$ cat src/rtl/tiny16_pkg.sv
// Shared tiny16 datapath constants and types, reused by the register file, ALU and decode.
package tiny16_pkg;
    localparam int DATA_WIDTH = 16;
    localparam int ADDR_WIDTH = 3;
    localparam int NUM_REGS   = 2 ** ADDR_WIDTH;

    typedef logic [DATA_WIDTH-1:0] word_t;
    typedef logic [ADDR_WIDTH-1:0] reg_idx_t;
endpackage

$ cat src/rtl/registers_if.sv
// Register-file access bus: read/write selects, enables, write data and both read outputs.
interface registers_if;
    import tiny16_pkg::*;

    reg_idx_t src_sel;
    reg_idx_t dst_sel;
    logic     out_en;
    logic     in_en;
    word_t    in;
    word_t    src;
    word_t    dst;

    modport master (
        output src_sel, dst_sel, out_en, in_en, in,
        input  src, dst
    );

    modport slave (
        input  src_sel, dst_sel, out_en, in_en, in,
        output src, dst
    );
endinterface

$ cat src/rtl/regfile_read_port.sv
// One register-file read port: select mux feeding an output register that only loads on out_en.
module regfile_read_port
    import tiny16_pkg::*;
(
    input  logic     clk,
    input  logic     rst,
    input  logic     out_en,
    input  reg_idx_t sel,
    input  word_t    regs [NUM_REGS],
    output word_t    q
);
    word_t q_reg;

    // regs carries pre-edge contents, so a same-edge write is not seen here (read-before-write).
    always_ff @(posedge clk or negedge rst) begin
        if (!rst) begin
            q_reg <= '0;
        end else if (out_en) begin
            q_reg <= regs[sel];
        end
    end

    assign q = q_reg;
endmodule

$ cat src/rtl/registers.sv
// tiny16 general-purpose register file: 8 x 16-bit, two registered read ports, one write port on dst_sel.
module registers
    import tiny16_pkg::*;
(
    input  logic        clk,
    input  logic        rst,
    registers_if.slave  bus
);
    word_t regs_reg [NUM_REGS];
    word_t src_q;
    word_t dst_q;

    // Each register owns its write decode; r0 is ordinary storage.
    generate
        for (genvar gi = 0; gi < NUM_REGS; gi++) begin : g_reg
            always_ff @(posedge clk or negedge rst) begin
                if (!rst) begin
                    regs_reg[gi] <= '0;
                end else if (bus.in_en && (bus.dst_sel == reg_idx_t'(gi))) begin
                    regs_reg[gi] <= bus.in;
                end
            end
        end
    endgenerate

    regfile_read_port u_src_port (
        .clk    (clk),
        .rst    (rst),
        .out_en (bus.out_en),
        .sel    (bus.src_sel),
        .regs   (regs_reg),
        .q      (src_q)
    );

    regfile_read_port u_dst_port (
        .clk    (clk),
        .rst    (rst),
        .out_en (bus.out_en),
        .sel    (bus.dst_sel),
        .regs   (regs_reg),
        .q      (dst_q)
    );

    assign bus.src = src_q;
    assign bus.dst = dst_q;
endmodule

$ cat src/flat_wrapper.sv
// flat-port wrapper written by rule: the top's interface ports become plain ports
module registers_flat import tiny16_pkg::*;
  (clk, rst, bus_src_sel, bus_dst_sel, bus_out_en, bus_in_en, bus_in, bus_src, bus_dst);
  registers_if bus_i ();
  input  logic clk;
  input  logic rst;
  input wire logic [$bits(bus_i.src_sel)-1:0] bus_src_sel;
  input wire logic [$bits(bus_i.dst_sel)-1:0] bus_dst_sel;
  input wire logic [$bits(bus_i.out_en)-1:0] bus_out_en;
  input wire logic [$bits(bus_i.in_en)-1:0] bus_in_en;
  input wire logic [$bits(bus_i.in)-1:0] bus_in;
  output wire logic [$bits(bus_i.src)-1:0] bus_src;
  output wire logic [$bits(bus_i.dst)-1:0] bus_dst;
  assign bus_i.src_sel = bus_src_sel;
  assign bus_i.dst_sel = bus_dst_sel;
  assign bus_i.out_en = bus_out_en;
  assign bus_i.in_en = bus_in_en;
  assign bus_i.in = bus_in;
  assign bus_src = bus_i.src;
  assign bus_dst = bus_i.dst;
  registers u_core (.clk(clk), .rst(rst), .bus(bus_i));
endmodule
$ cat config.mk
export PLATFORM = ihp-sg13g2
export DESIGN_NAME = registers_flat
export DESIGN_NICKNAME = d
export VERILOG_FILES = /design/src/rtl/tiny16_pkg.sv /design/src/rtl/registers_if.sv /design/src/rtl/regfile_read_port.sv /design/src/rtl/registers.sv /design/src/flat_wrapper.sv
export SDC_FILE = /design/constraint.sdc
export NUM_CORES = 1
export LEC_CHECK = 0
export BUFFER_PORTS_ARGS = -buffer_cell sg13g2_buf_2
export CELL_PAD_IN_SITES_DETAIL_PLACEMENT = 0
export CELL_PAD_IN_SITES_GLOBAL_PLACEMENT = 1
export CORE_MARGIN = 20
export CORE_UTILIZATION = 37
export CTS_CLUSTER_SIZE = 5
export DETAILED_ROUTE_END_ITERATION = 10
export HOLD_SLACK_MARGIN = 0.08
export PLACE_DENSITY = 0.62
export SLEW_MARGIN = 20
export SYNTH_ARGS = -nofsm -noshare
export SYNTH_HDL_FRONTEND = slang
export SYNTH_SLANG_ARGS = --single-unit
$ cat constraint.sdc
create_clock -name clk -period 1 [get_ports clk]
set_input_delay 0.2 -clock clk [delete_from_list [all_inputs] [get_ports clk]]
set_output_delay 0.2 -clock clk [all_outputs]
set_load 0.02 [all_outputs]
Word level (Yosys, flattened, before mapping)
Index checks and enable logic that the tools add are counted.

Input bits: 26. Logic and storage cells: 36. Output and inout port bits: 32. Register bits: 160.

Equality and inequality tests: 7. Mux-type cells: 6. $lt $le $gt $ge: 2. Reductions and logical operators: 9. Bitwise logic cells: 2.

Operators by type and width (number): 16-bit binary-select mux with 3-bit select (2); 16-bit two-way mux (4); 3-bit equality test (second input constant) (4); 4-bit >= comparator (second input constant) (2); 1-bit logical AND (8); 3-bit inverter with 4-bit output (2); 3-bit by 2-bit equality test with 1-bit output (second input constant) (2); 3-bit by 1-bit equality test with 1-bit output (second input constant) (1); 3-bit zero test (1).

Logic depth before layout (Yosys ltp)
Gate-level depths: netlist of run 1.

Depth after elaboration: 4. Gate-level depth with buffers: 7. Mapped depth without buffers: 3.

Hierarchy
From an unflattened synthesis of run 1, not the netlist that was laid out.

Cell total of the unflattened synthesis: 532. Area total of the unflattened synthesis: 15567.6 um^2.

Modules (own cells, without submodules): registers (sequential area each 6270.6 um^2, cells an instance 282, area an instance 8992.2 um^2, times used 1); regfile_read_port (sequential area each 783.8 um^2, cells an instance 125, area an instance 3287.7 um^2, times used 2).

Worst setup path before layout of run 1
No wires, ideal clock.

Path kind: input port to flip-flop. From: in bus_dst_sel[1]. To: reg u_core.u_dst_port.q_reg[10], in the netlist u_core.u_dst_port.q[10]. Path buffers: 3. Data required time: 0.878 ns. Setup time: 0.122 ns. Stages: 6. Slack: 0.038 ns. Arrival time: 0.840 ns. Cell sequence: buf_8 -> buf_16 -> buf_16 -> mux2_1 -> mux4_1 -> mux2_1.

Longest elaborated chain between the ends: 4.

Ends and longest elaborated chain: start: declaration (line flat_wrapper.sv:8) `input wire logic [$bits(bus_i.dst_sel)-1:0] bus_dst_sel;`; 3-bit inverter with 4-bit output (implied by the code) (line regfile_read_port.sv:19) `q_reg <= regs[sel];`; 16-bit binary-select mux with 3-bit select (line regfile_read_port.sv:19); 16-bit two-way mux (implied by the code) (2 in a row) (line regfile_read_port.sv:19); end signal: assignment (line regfile_read_port.sv:19); end: declaration (line regfile_read_port.sv:12) `word_t q_reg;`.

No other way between the ends. The select of a mux whose other input is x is not followed. A chain may end at the register's enable or synchronous reset.

Final worst setup path of run 1
From: reg u_core.u_src_port.q_reg[3], in the netlist u_core.u_src_port.q[3]. To: out bus_src[3].

RTL lines: start: declaration (line regfile_read_port.sv:12); start signal: assignment (line regfile_read_port.sv:19); end: declaration (line flat_wrapper.sv:12) `output wire logic [$bits(bus_i.src)-1:0] bus_src;`.

No word-level cell between the ends.

==> results by stage, run 1 <==
Status:
- The flow ran to the end, but the final reports show violations.
- The final reports fail on max-fanout violations.

Placement:
- Timing analysis after detailed placement gives a worst setup slack of -0.1687 ns.
- The count of buffers from port buffering is 57.
- The cell area after placement is 16430 µm².
- Once detailed placement completed, the half-perimeter wirelength came to 21240 µm.
- Routability-driven placement finished with a final weighted congestion of 0.4778.

Synthesis:
- After technology mapping, the gate count stands at 552.
- mux2_1 is the most common cell in the netlist.
- The biggest area consumer among synthesized cells is dfrbpq_1.
- For this run, the number of Yosys warnings is 1.
- For this run, the leading register cell type out of synthesis is dfrbpq_1.
- Each instance of the synthesized netlist takes up on average 27.88 µm².
- The net count after synthesis is 578.
- The portion of synthesized cell area occupied by the leading cell type is 50.94%.
- Counting instances in the post-synthesis netlist gives the leading cell types as mux2_1, dfrbpq_1, mux4_1.
- For this run, the register share of the synthesized area comes to 50.94%.
- The number of distinct library cells after synthesis is 15.
- The netlist area before placement is 15390 µm².
- Ranked by total cell area, the synthesized netlist is headed by dfrbpq_1, mux2_1, mux4_1, buf_4, buf_16.
- Counting flops and latches in the post-synthesis netlist gives 160.

Pwr:
- The combinational power share is 15.4%.
- The net switching share of the total power is 18.67%.
- The sequential fraction of design power is 52.7%.
- The analysis attributes to cell leakage a power of 1.579 µW.
- Summed over all nets, the switching power comes to 4011 µW.
- The internal power of the cells totals 17470 µW.
- In this run, the clock network consumes 31.8% of the power.
- The power density over the cells is 1179 nW/µm².
- The worst voltage drop across the vdd grid is 17.23 mV.

Clock tree:
- The longest clock path from root to sink contains 3 buffers.
- The TritonCTS clock tree is done.
- The number of clock sinks is 160.
- The clock-pin slew on the worst setup and hold paths is 0.03 ns.
- In this run, CTS created clock tree buffers numbering 49.
- The clock insertion delay at the later pin of the skew report is 0.37 ns.
- The maximum level of the CTS H-tree is 5.
- After clock tree synthesis, the setup repair step added 0 buffers.
- The tree is rooted in a buf_8.

Final layout:
- The multi-input combinational cells in the finished layout cover a total of 6572 µm².
- 0 antenna diodes ended up in the layout.
- Counting the fill cells in the layout gives 2245.
- Relative to the synthesized area, the layout overhead comes to 18.35%.
- The total number of nets in the final design is 752.
- The finished cells cover 18210 µm².
- The fraction of layout cells with a size suffix above 1 is 25.28%.
- The register with the most flip-flops in the layout has 128 of them.
- The sequential cells in the finished layout cover a total of 7838 µm².

STA:
- Static timing analysis puts the maximum clock frequency at 1.124 GHz.
- The max-fanout violation count is 1.
- The setup-violating endpoint count in the final report is 0.
- The hold slack is 0.1177 ns.
- The minimum period implied by the final worst setup slack is 0.8899 ns.
- The final number of max-transition violations is 0.
- The setup clock skew after layout is 0.003363 ns.
- After layout, the worst path uses 88.99% of the clock period.
- Setup repair after global routing left no endpoint under its margin.
- The least setup slack across all paths after layout is 0.1102 ns.
- For the pin with the worst max-slew slack, the measured transition is 0.2227 ns.
- Measured against its own limit, the worst slew margin works out to 91.12%.
- The number of failing hold endpoints at the final stage came to 0.

Worst setup path:
- The signal on the critical path passes through buf_2.
- The required time reported for the critical path endpoint is 0.80 ns.
- In this run the number of cells on the critical path is 1.
- The worst setup path is captured at a primary output.
- The number of cells on the worst reg-to-reg path is 3.
- The number of buffers and inverters on the critical path is 1.
- The highest fanout seen on the critical path is 2.
- The worst setup slack for register-to-register paths is 0.21 ns.
- The startpoint type of the worst setup path is a register.
- The cell class contributing the biggest share of worst-path delay is flip-flops.
- The type of the setup path with the least slack is register to primary output.
- The delay of the slowest cell on the worst path is 0.20 ns.
- The library cell contributing the largest single delay on the critical path is dfrbpq_1.
- Data arrives at the worst endpoint at 0.69 ns.

Floorplanning:
- The standard-cell row count is 53.
- The region available for standard cell placement spans 40770 µm².
- In this run the horizontal extent of the chip is 243.9 µm.
- Pin placement for this block handled 58 I/O pins.
- The floorplan step set the die height to 243.9 µm.
- The floorplan die area is 59500 µm².
- The starting density of the core is 37.74%.
- The count of inserted tapcells is 0.

Routing:
- The final routed wirelength across all metal layers is 28490 µm.
- The residual DRC count is 0.
- The remaining antenna violation count after routing is 0.
- Detailed routing inserted a total of 5002 vias.
- Dividing the detail-routed wire length by the instance count gives 39.35 µm.
- The pre-antenna-repair detailed-routing pass consisted of 4 iterations.
- The first routing iteration left 178 violations.
- After detailed routing, the number of vias per cell comes to 6.909.

Worst hold path:
- The worst hold path belongs to the class input port to asynchronous set/reset pin.

Global routing:
- Global routing consumed, on the Metal4 layer, 0.2372% of the routing resources.
- The global routing Metal2 resource utilization is 16.39%.
- The most used routing layer is Metal2.
- The via count of the first global-routing pass came to 5688.
- Global routing finished with a remaining overflow of 0.
- The wire length of the first global-routing pass is 43930 µm.
- The Metal3 usage in global routing is 10.56%.
- The number of antenna violations at the first check in global routing is 0.
- The largest net degree at the start of global routing is 17.
- In the global route stage, overall resource usage came out at 6.638%.

Job:
- The number of max-cap violations is 0.
[layer usage]
metal / vias up / wire length (µm)
Metal1: 2549 / -
Metal2: 2397 / 15260
Metal3: 56 / 12590
Metal4: 0 / 645
Metal5: - / 0
[power by group through the flow]
stage / clock network (µW) / registers [µW] / logic [µW]
2_1_floorplan: 0 / 11400 / 2180
5_1_grt: 7200 / 11500 / 3600
3_5_place_dp: 0 / 11400 / 3310
6_report: 6840 / 11300 / 3320
4_1_cts: 6910 / 11300 / 3370
3_3_place_gp: 0 / 11300 / 3260
[area by class of cell]
| cell class | instances | share of cell area (%) |
|---|---|---|
| Clock buffer | 49 | 8.259 |
| Multi-Input combinational cell | 333 | 36.09 |
| Sequential cell | 160 | 43.04 |
| Timing Repair Buffer | 182 | 12.61 |
[stage by stage]
step                      total power [µW]  TNS, ns  utilization, %  std cells
after detailed placement             14710   -12.99           40.29        658
after floorplan                      13560        0               -        552
after global placement               14610   -12.44           40.28        657
after global routing                 22280        0           44.66        724
final                                21480        0           44.66        724
after CTS                            21620        0           44.66        724
[path summary, 6_finish.rpt]
| check | from | endpoint |
|---|---|---|
| setup / recovery | u_core.u_src_port.q[3] | bus_src[3] |
| max in group asynchronous | rst | u_core.regs_reg[71] |
| hold reg to reg | u_core.u_dst_port.q[14] | u_core.u_dst_port.q[14] |
| hold / removal | rst | u_core.regs_reg[59] |
| min in group clk | bus_src_sel[1] | u_core.u_src_port.q[1] |
| setup reg to reg | u_core.regs_reg[67] | u_core.u_dst_port.q[3] |
[layout by cell type (no fill, tap or decap), drive strengths merged]
| cell | n |
|---|---|
| mux2 | 288 |
| buf | 214 |
| dfrbpq | 160 |
| mux4 | 32 |
| dlygate4sd3 | 17 |
| nor2 | 5 |
| nand2b | 3 |
| or3 | 2 |
| nand2 | 2 |
| or2 | 1 |
[cells by family (layout without fill, tap and decap cells)]
family,Yosys count,count (layout),share of synthesized area (%)
muxes,320,320,41.88
DFF,160,160,50.94
buffers and inverters,59,231,6.355
and+or+nand+nor,13,13,0.8254
[what timing repair did]
| item | 4_1_cts | 5_1_grt |
|---|---|---|
| hold buffers | 17 | 0 |
| endpoints found under the hold margin | 92 | 0 |
| gates resized for setup | 0 | 0 |
[worst reg2reg max path, stage by stage, from the launching register on]
cell	delay (ns)
dfrbpq_1	0.20
mux2_1	0.13
mux4_1	0.22
mux2_1	0.13
(Power assumes the default switching activity.)
==> inputs of run 2 (changes only) <==
CELL_PAD_IN_SITES_DETAIL_PLACEMENT = unset   (was 0)
CELL_PAD_IN_SITES_GLOBAL_PLACEMENT = unset   (was 1)
PLACE_DENSITY = 0.55   (was 0.62)
SYNTH_HIERARCHICAL = 1   (was unset)
==> run 2 against run 1 <==
Compared with the run above: the run still ends with max-fanout violations unresolved; routed wire length increased by 1.3%; non-clock buffer count unchanged; first-iteration DRC count decreased by 4.5%; flip-flop and latch count did not move; clock-buffer cell count did not move; total power up 0.40%; global-route usage down 0.15 points; cell count unchanged; sequential share of layout area is 0.29 points lower; clock skew about the same; combinational power about the same; largest power group unchanged; highest routed layer unchanged.
==> results by stage, run 2 <==
Pwr:
- In this run switching power makes up 18.79% of total power.
- Combinational logic burns 15.5% of the power.
- The sequential fraction of design power is 52.6%.
- The worst voltage drop across the vdd grid is 8.771 mV.
- The analysis attributes to net switching a power of 4052 µW.
- The clock network accounts for 31.9% of the total power.
- Power spread over the standard cell area amounts to 1176 nW/µm².
- Internal power comes to 17510 µW.
- The static leakage power is 1.597 µW.
- The total power consumption of the routed design is 21570 µW.

Status:
- The flow ran to the end, but the final reports show violations.
- The checks that failed: max-fanout violations.

Final layout:
- The final layout contains 752 nets.
- For this run, the share of the core covered by cells in the final layout is 44.65%.
- The register with the most flip-flops in the layout has 128 of them.
- The post-synthesis to final-layout area growth is 17.76%.
- The fraction of layout cells with a size suffix above 1 is 28.31%.
- Leaving out fill and tap cells, the most frequent cells in the layout are mux2_1, dfrbpq_1, buf_2.
- The antenna cell count is 0.
- The finished layout holds 724 standard cells, fillers aside.
- The library cell used most frequently in the layout, excluding fill and tap cells, is mux2_1.

Clock tree:
- The library cell used as clock root buffer is buf_8.
- The maximum clock insertion buffer count is 3.
- For this design, the sink count on the clock tree is 160.
- TritonCTS built the clock tree.
- The number of CTS-inserted buffers is 49.
- In this run, post-CTS repair resized a total of 0 instances.
- After clock tree synthesis, the clock-pin slew on the worst setup and hold paths is 0.03 ns.
- CTS built an H-tree with a depth of 5.
- For the worst-skew pair, the clock arrives at the later sink with an insertion delay of 0.37 ns.

Floorplanning:
- After floorplanning, the core was divided into 53 placement rows.
- The die boundary width is 245.1 µm.
- The total area inside the core boundary comes to 41060 µm².
- The boundary pin count is 58.
- In this run the vertical extent of the chip is 245.1 µm.
- The starting density of the core is 37.91%.
- The flow inserted 0 tap cells.
- The floorplan step defined a die boundary enclosing 60080 µm².

Synthesis:
- During synthesis, Yosys emitted a total of 6 warnings.
- Yosys attributes the largest share of cell area to dfrbpq_1, mux2_1, mux4_1, buf_16, mux2_2.
- The commonest cells after synthesis are mux2_1, dfrbpq_1, mux4_1.
- The top flip-flop cell by instance count after synthesis is dfrbpq_1.
- The most frequent cell after synthesis is mux2_1.
- The synthesized area per cell is 29.26 µm².
- The total of flip-flops plus latches after synthesis is 160.
- The net count after synthesis is 558.
- The number of distinct library cells after synthesis is 19.
- The netlist area before placement is 15570 µm².
- Sequential elements use 50.35% of the synthesized area.
- dfrbpq_1 takes more of the synthesized area than any other cell.
- The gate count of the mapped netlist is 532.
- The portion of synthesized cell area occupied by the leading cell type is 50.35%.

Routing:
- The routed layout has 4980 vias.
- After detailed routing, the average wire length per cell comes to 39.88 µm.
- The detailed router's first-iteration violation count is 170.
- The final layout contains routed wiring with a total length of 28870 µm.
- The detail-routed via count per cell is 6.878.
- The remaining antenna violation count after routing is 0.
- For this run, design rule violations remaining after detail routing come to 0.
- The number of optimization iterations in the first detailed-route pass is 4.

Global routing:
- The via count of the first global-routing pass is 5691.
- The global routing usage summed across all routing layers is 6.484%.
- After global routing the overflow that remains totals 0.
- The number of antenna violations at the first check in global routing is 0.
- The wire length of the first global-routing pass is 44010 µm.
- The largest net degree at the start of global routing is 17.

STA:
- Once routing completed, OpenROAD measured the worst setup slack at 0.07211 ns.
- The clock period could shrink to 0.9279 ns.
- Hold is met by 0.1033 ns.
- The remaining max-slew budget at the tightest pin is 89.47%.
- Setup violations remaining at the end of the flow were counted as 0.
- The number of failing hold endpoints at the final stage is 0.
- In the finished design, the share of the clock period the worst path needs comes to 92.79%.
- The final number of max-transition violations came to 0.
- Setup repair after global routing left no endpoint under its margin.
- Across the routed clock network, the largest skew measured is 0.003231 ns.
- The pin slew with the least headroom to its limit is 0.2641 ns.
- The maximum clock frequency is 1.078 GHz.
- The max-fanout violation count is 1.

Placement:
- The final HPWL from detailed placement is 21170 µm.
- The routability congestion estimate from global placement is 0.5058.
- The number of placed cells counting well taps is 660.
- The count of buffers from port buffering is 57.
- The minimum setup slack after placement is -0.2086 ns.

Worst setup path:
- The data arrival at the endpoint of the critical path is 0.73 ns.
- Traced cell by cell, the critical path runs through buf_2.
- The worst setup path is launched from a register.
- The delay of the slowest cell on the worst path is 0.23 ns.
- The sort of element at the end of the critical path is a primary output.
- The highest fanout seen on the critical path is 2.
- The critical path in this run is classified as register to primary output.
- The worst setup slack for register-to-register paths is 0.18 ns.
- For this design, the slowest cell found on the critical path is dfrbpq_1.
- The cell class contributing the biggest share of worst-path delay is flip-flops.
- The cell count along the critical path is 1.
- The buffer and inverter count on the worst path is 1.
- The required time reported for the critical path endpoint is 0.80 ns.
- The number of cells on the worst reg-to-reg path is 3.

Job:
- Max-cap violations in this run came to 0.

Worst hold path:
- Along the worst hold path, the cell count comes to 2.
- The path category of the worst min-delay check is input port to register.
## run 2: layout make-up
cell class	instances	area [µm²]
sequential	160	7838
clock buffer	49	1504
timing repair buffer	182	2368
fill	2251	22730
inverter	2	12.70
multi-input combinational	331	6610
## run 2: what timing repair did
item | in CTS | in global routing
setup buffers | 0 | 0
hold endpoints to repair | 81 | 4
hold buffers | 14 | 1
## run 2: routing by layer
metal   share of wire, %  vias to the layer above  GRT usage (%)  wire (µm)
Metal1                 -                     2552              -          -
Metal2                53                     2402          15.60      15270
Metal3                47                       26          10.82      13450
Metal4              0.53                        0              0        152
Metal5                 0                        -              0          0
## run 2: through the flow
step                      TNS [ns]  area [µm²]
after CTS                        0       18320
after global placement      -18.42       16580
after global routing             0       18330
after detailed placement    -20.34       16580
final                            0       18330
after floorplan                  0       15570
## run 2: path summary, 6_finish.rpt
| path | startpoint | endpoint |
|---|---|---|
| setup reg to reg | u_core/regs_reg[32] | u_core/u_src_port/q[0] |
| max in group asynchronous | rst | u_core/regs_reg[10] |
| hold / removal | bus_in[0] | u_core/regs_reg[64] |
| min in group asynchronous | rst | u_core/regs_reg[52] |
| setup / recovery | u_core/u_src_port/q[15] | bus_src[15] |
| hold reg to reg | u_core/u_dst_port/q[11] | u_core/u_dst_port/q[11] |
## run 2: kinds of logic after synthesis
logic type | after synthesis | share of synthesized area, %
buf+inv | 41 | 7.191
flops | 160 | 50.35
mux | 320 | 41.63
simple gates | 11 | 0.8275
## run 2: power by group through the flow
stage	sequential [µW]	combinational (µW)	clock [µW]
finish	11300	3350	6870
global route	11500	3620	7220
CTS	11400	3390	6930
detailed placement	11400	3350	0
global placement	11400	3300	0
floorplan	11400	2240	0
==> inputs of run 3 (changes only) <==
CORE_ASPECT_RATIO = 1.5   (was unset)
==> run 3 against run 2 <==
Compared with the run above: sequential power hardly changed; the flow still finishes with violations (max-fanout violations); global-route usage is 0.13 points higher; hold slack better by 0.17 ns; routed wire length is 0.86% higher; largest cell class unchanged; die area is 0.56% higher; utilization is 0.29 points higher; setup slack worse by 0.0029 ns; critical endpoint is now u_core/regs_reg[87]; clock skew is 0.0039 ns higher; via count is 0.14% higher; register-to-register slack hardly changed; combinational power is 1% higher.
==> results by stage, run 3 (synthesis gave the netlist of run 2 again) <==
Final layout:
- At the end of the flow, the number of nets in the layout was 747.
- The register with the most flip-flops in the layout has 128 of them.
- The library cells used most frequently in the layout, excluding fill and tap cells, are mux2_1, dfrbpq_1, buf_2.
- The antenna cell count is 0.
- For this run, the number of standard cells in the final layout without fillers is 719.
- The end-of-flow core utilization is 44.94%.
- Of the cells placed in the final design, the portion with a size suffix greater than 1 is 29.62%.
- The area growth from synthesis to layout is 18.47%.
- The total non-filler cell area in the finished layout is 18440 µm².
- Leaving out fill and tap cells, the most frequent cell in the layout is mux2_1.

Clock tree:
- The clock-pin slew on the worst setup and hold paths is 0.02 ns.
- The number of clock sinks is 160.
- The maximum clock insertion buffer count is 3.
- The library cell used as clock root buffer is buf_8.
- Clock tree synthesis inserted a total of 49 buffers.
- The H-tree was split into 5 levels.
- The TritonCTS clock tree is done.
- The number of setup buffers added after CTS is 0.
- The clock insertion delay at the later pin of the skew report is 0.37 ns.

Worst setup path:
- STA classifies the critical path startpoint as an input port.
- By startpoint and endpoint, the worst setup path is classified as input port to asynchronous set/reset pin.
- The worst setup path is captured at an asynchronous set/reset pin.
- The highest fanout seen on the critical path is 8.
- Data arrives at the worst endpoint at 1.12 ns.
- For the worst setup path, the data required time is 1.19 ns.

STA:
- After layout, the worst path uses 93.08% of the clock period.
- Derived from the worst setup path, the maximum achievable clock frequency is 1.074 GHz.
- The max-fanout violation count is 1.
- Headroom to the max-slew limit came out at 90.69%.
- The worst path meets setup with 0.06924 ns of slack.
- The final number of max-transition violations is 0.
- The clock arrives with 0.007152 ns of skew.
- The hold slack is 0.2769 ns.
- Setup repair after global routing left no endpoint under its margin.
- Counting I/O delays and the setup requirement, the final critical path takes 0.9308 ns.
- The setup-violating endpoint count in the final report is 0.
- The number of failing hold endpoints at the final stage is 0.
- At the pin with the least slew margin, the transition time is 0.2335 ns.

Floorplanning:
- Measured along the y axis, the die boundary spans 291.2 µm.
- In this run the core area contains 65 standard-cell rows.
- 58 I/O pins were placed.
- The die boundary width is 207.5 µm.
- The die covers 60420 µm².
- The starting density of the core is 37.93%.
- The design received a total of 0 well taps at floorplan.
- The area of the placeable core is 41040 µm².

Global routing:
- Summed over all layers, the global routing overflow is 0.
- The largest net degree at the start of global routing is 17.
- The number of antenna violations at the first check in global routing came to 0.
- The global routing usage summed across all routing layers is 6.617%.
- The via count of the first global-routing pass is 5597.
- The first global-routing pass estimated 43860 µm of wire.

Placement:
- Buffers placed on the I/O ports in this run total 57.
- The number of placed cells counting well taps is 652.
- Routability-driven placement finished with a final weighted congestion of 0.4778.
- The cell area after placement is 16650 µm².
- Detailed placement ended at an HPWL of 21600 µm.
- Timing analysis after detailed placement gives a worst setup slack of -0.1789 ns.

Job:
- Max-cap violations in this run came to 0.

Routing:
- The detail route stage leaves a number of antenna-violating nets equal to 0.
- Before antenna repair, the detailed router went through 4 iterations.
- The average detailed-routed wire length per instance is 40.50 µm.
- Detailed routing inserted a total of 4987 vias.
- The detail-routed via count per cell is 6.936.
- The final routed wirelength across all metal layers is 29120 µm.
- The first routing iteration left 222 violations.
- In the routed design, unresolved DRC markers number 0.

Pwr:
- In this run the power density over the cells is 1170 nW/µm².
- IR analysis of the VDD net gives a maximum drop of 13.74 mV.
- The static leakage power is 1.587 µW.

Worst hold path:
- The worst hold path belongs to the class input port to register.

Status:
- The flow ran to the end, but the final reports show violations.
- The final reports fail on max-fanout violations.
run 3: cell types whose count changed in the layout (fill, tap and decap cells not counted), sizes merged:
cell,delta
buf,-8
dlygate4sd3,+3
run 3: timing repair:
action | CTS | global route
hold buffers | 17 | 1
hold endpoints to repair | 121 | 1
gates resized for setup | 0 | 0
run 3: area by class of cell:
class                           count  area [µm²]
Multi-Input combinational cell    331        6610
Inverter                            2       12.70
Fill cell                        2265       22600
Timing Repair Buffer              177        2478
Sequential cell                   160        7838
Clock buffer                       49        1504
run 3: worst max-delay path, cell delays in order:
cell and delay (ns):
dlygate4sd3_1 0.35, buf_2 0.11, buf_16 0.09, buf_8 0.09
buf_8 0.07, buf_1 0.21
run 3: per-layer routing:
metal	wire [µm]	global-route usage, %	share of wire, %	vias to the layer above
Metal5	0	0	0	-
Metal4	321	0	1.1	0
Metal3	12100	9.876	42	39
Metal2	16700	17.32	57	2389
Metal1	-	-	-	2559
run 3: path summary, 6_finish.rpt:
check / cells past startpoint / slack [ns] / startpoint / end
worst max-delay path: 6 / 0.07 / rst / u_core/regs_reg[87]
worst min-delay path: 3 / 0.28 / bus_src_sel[0] / u_core/u_src_port/q[8]
worst max register to register: 3 / 0.19 / u_core/regs_reg[6] / u_core/u_dst_port/q[6]
worst min register to register: 1 / 0.31 / u_core/u_src_port/q[13] / u_core/u_src_port/q[13]
max in group clk: 1 / 0.12 / u_core/u_dst_port/q[15] / bus_dst[15]
min in group asynchronous: 3 / 0.48 / rst / u_core/u_src_port/q[6]
run 3: power breakdown:
group	internal, µW	switching [µW]	total (µW)
clock network	4740	2130	6870
logic	2180	1210	3390
registers	10600	702	11300
run 3: metrics by stage:
stage                     TNS, ns  total power [µW]
after floorplan                 0             13620
after global placement     -11.02             14710
after detailed placement   -12.01             14780
after CTS                       0             21730
after global routing            0             22340
final                           0             21580
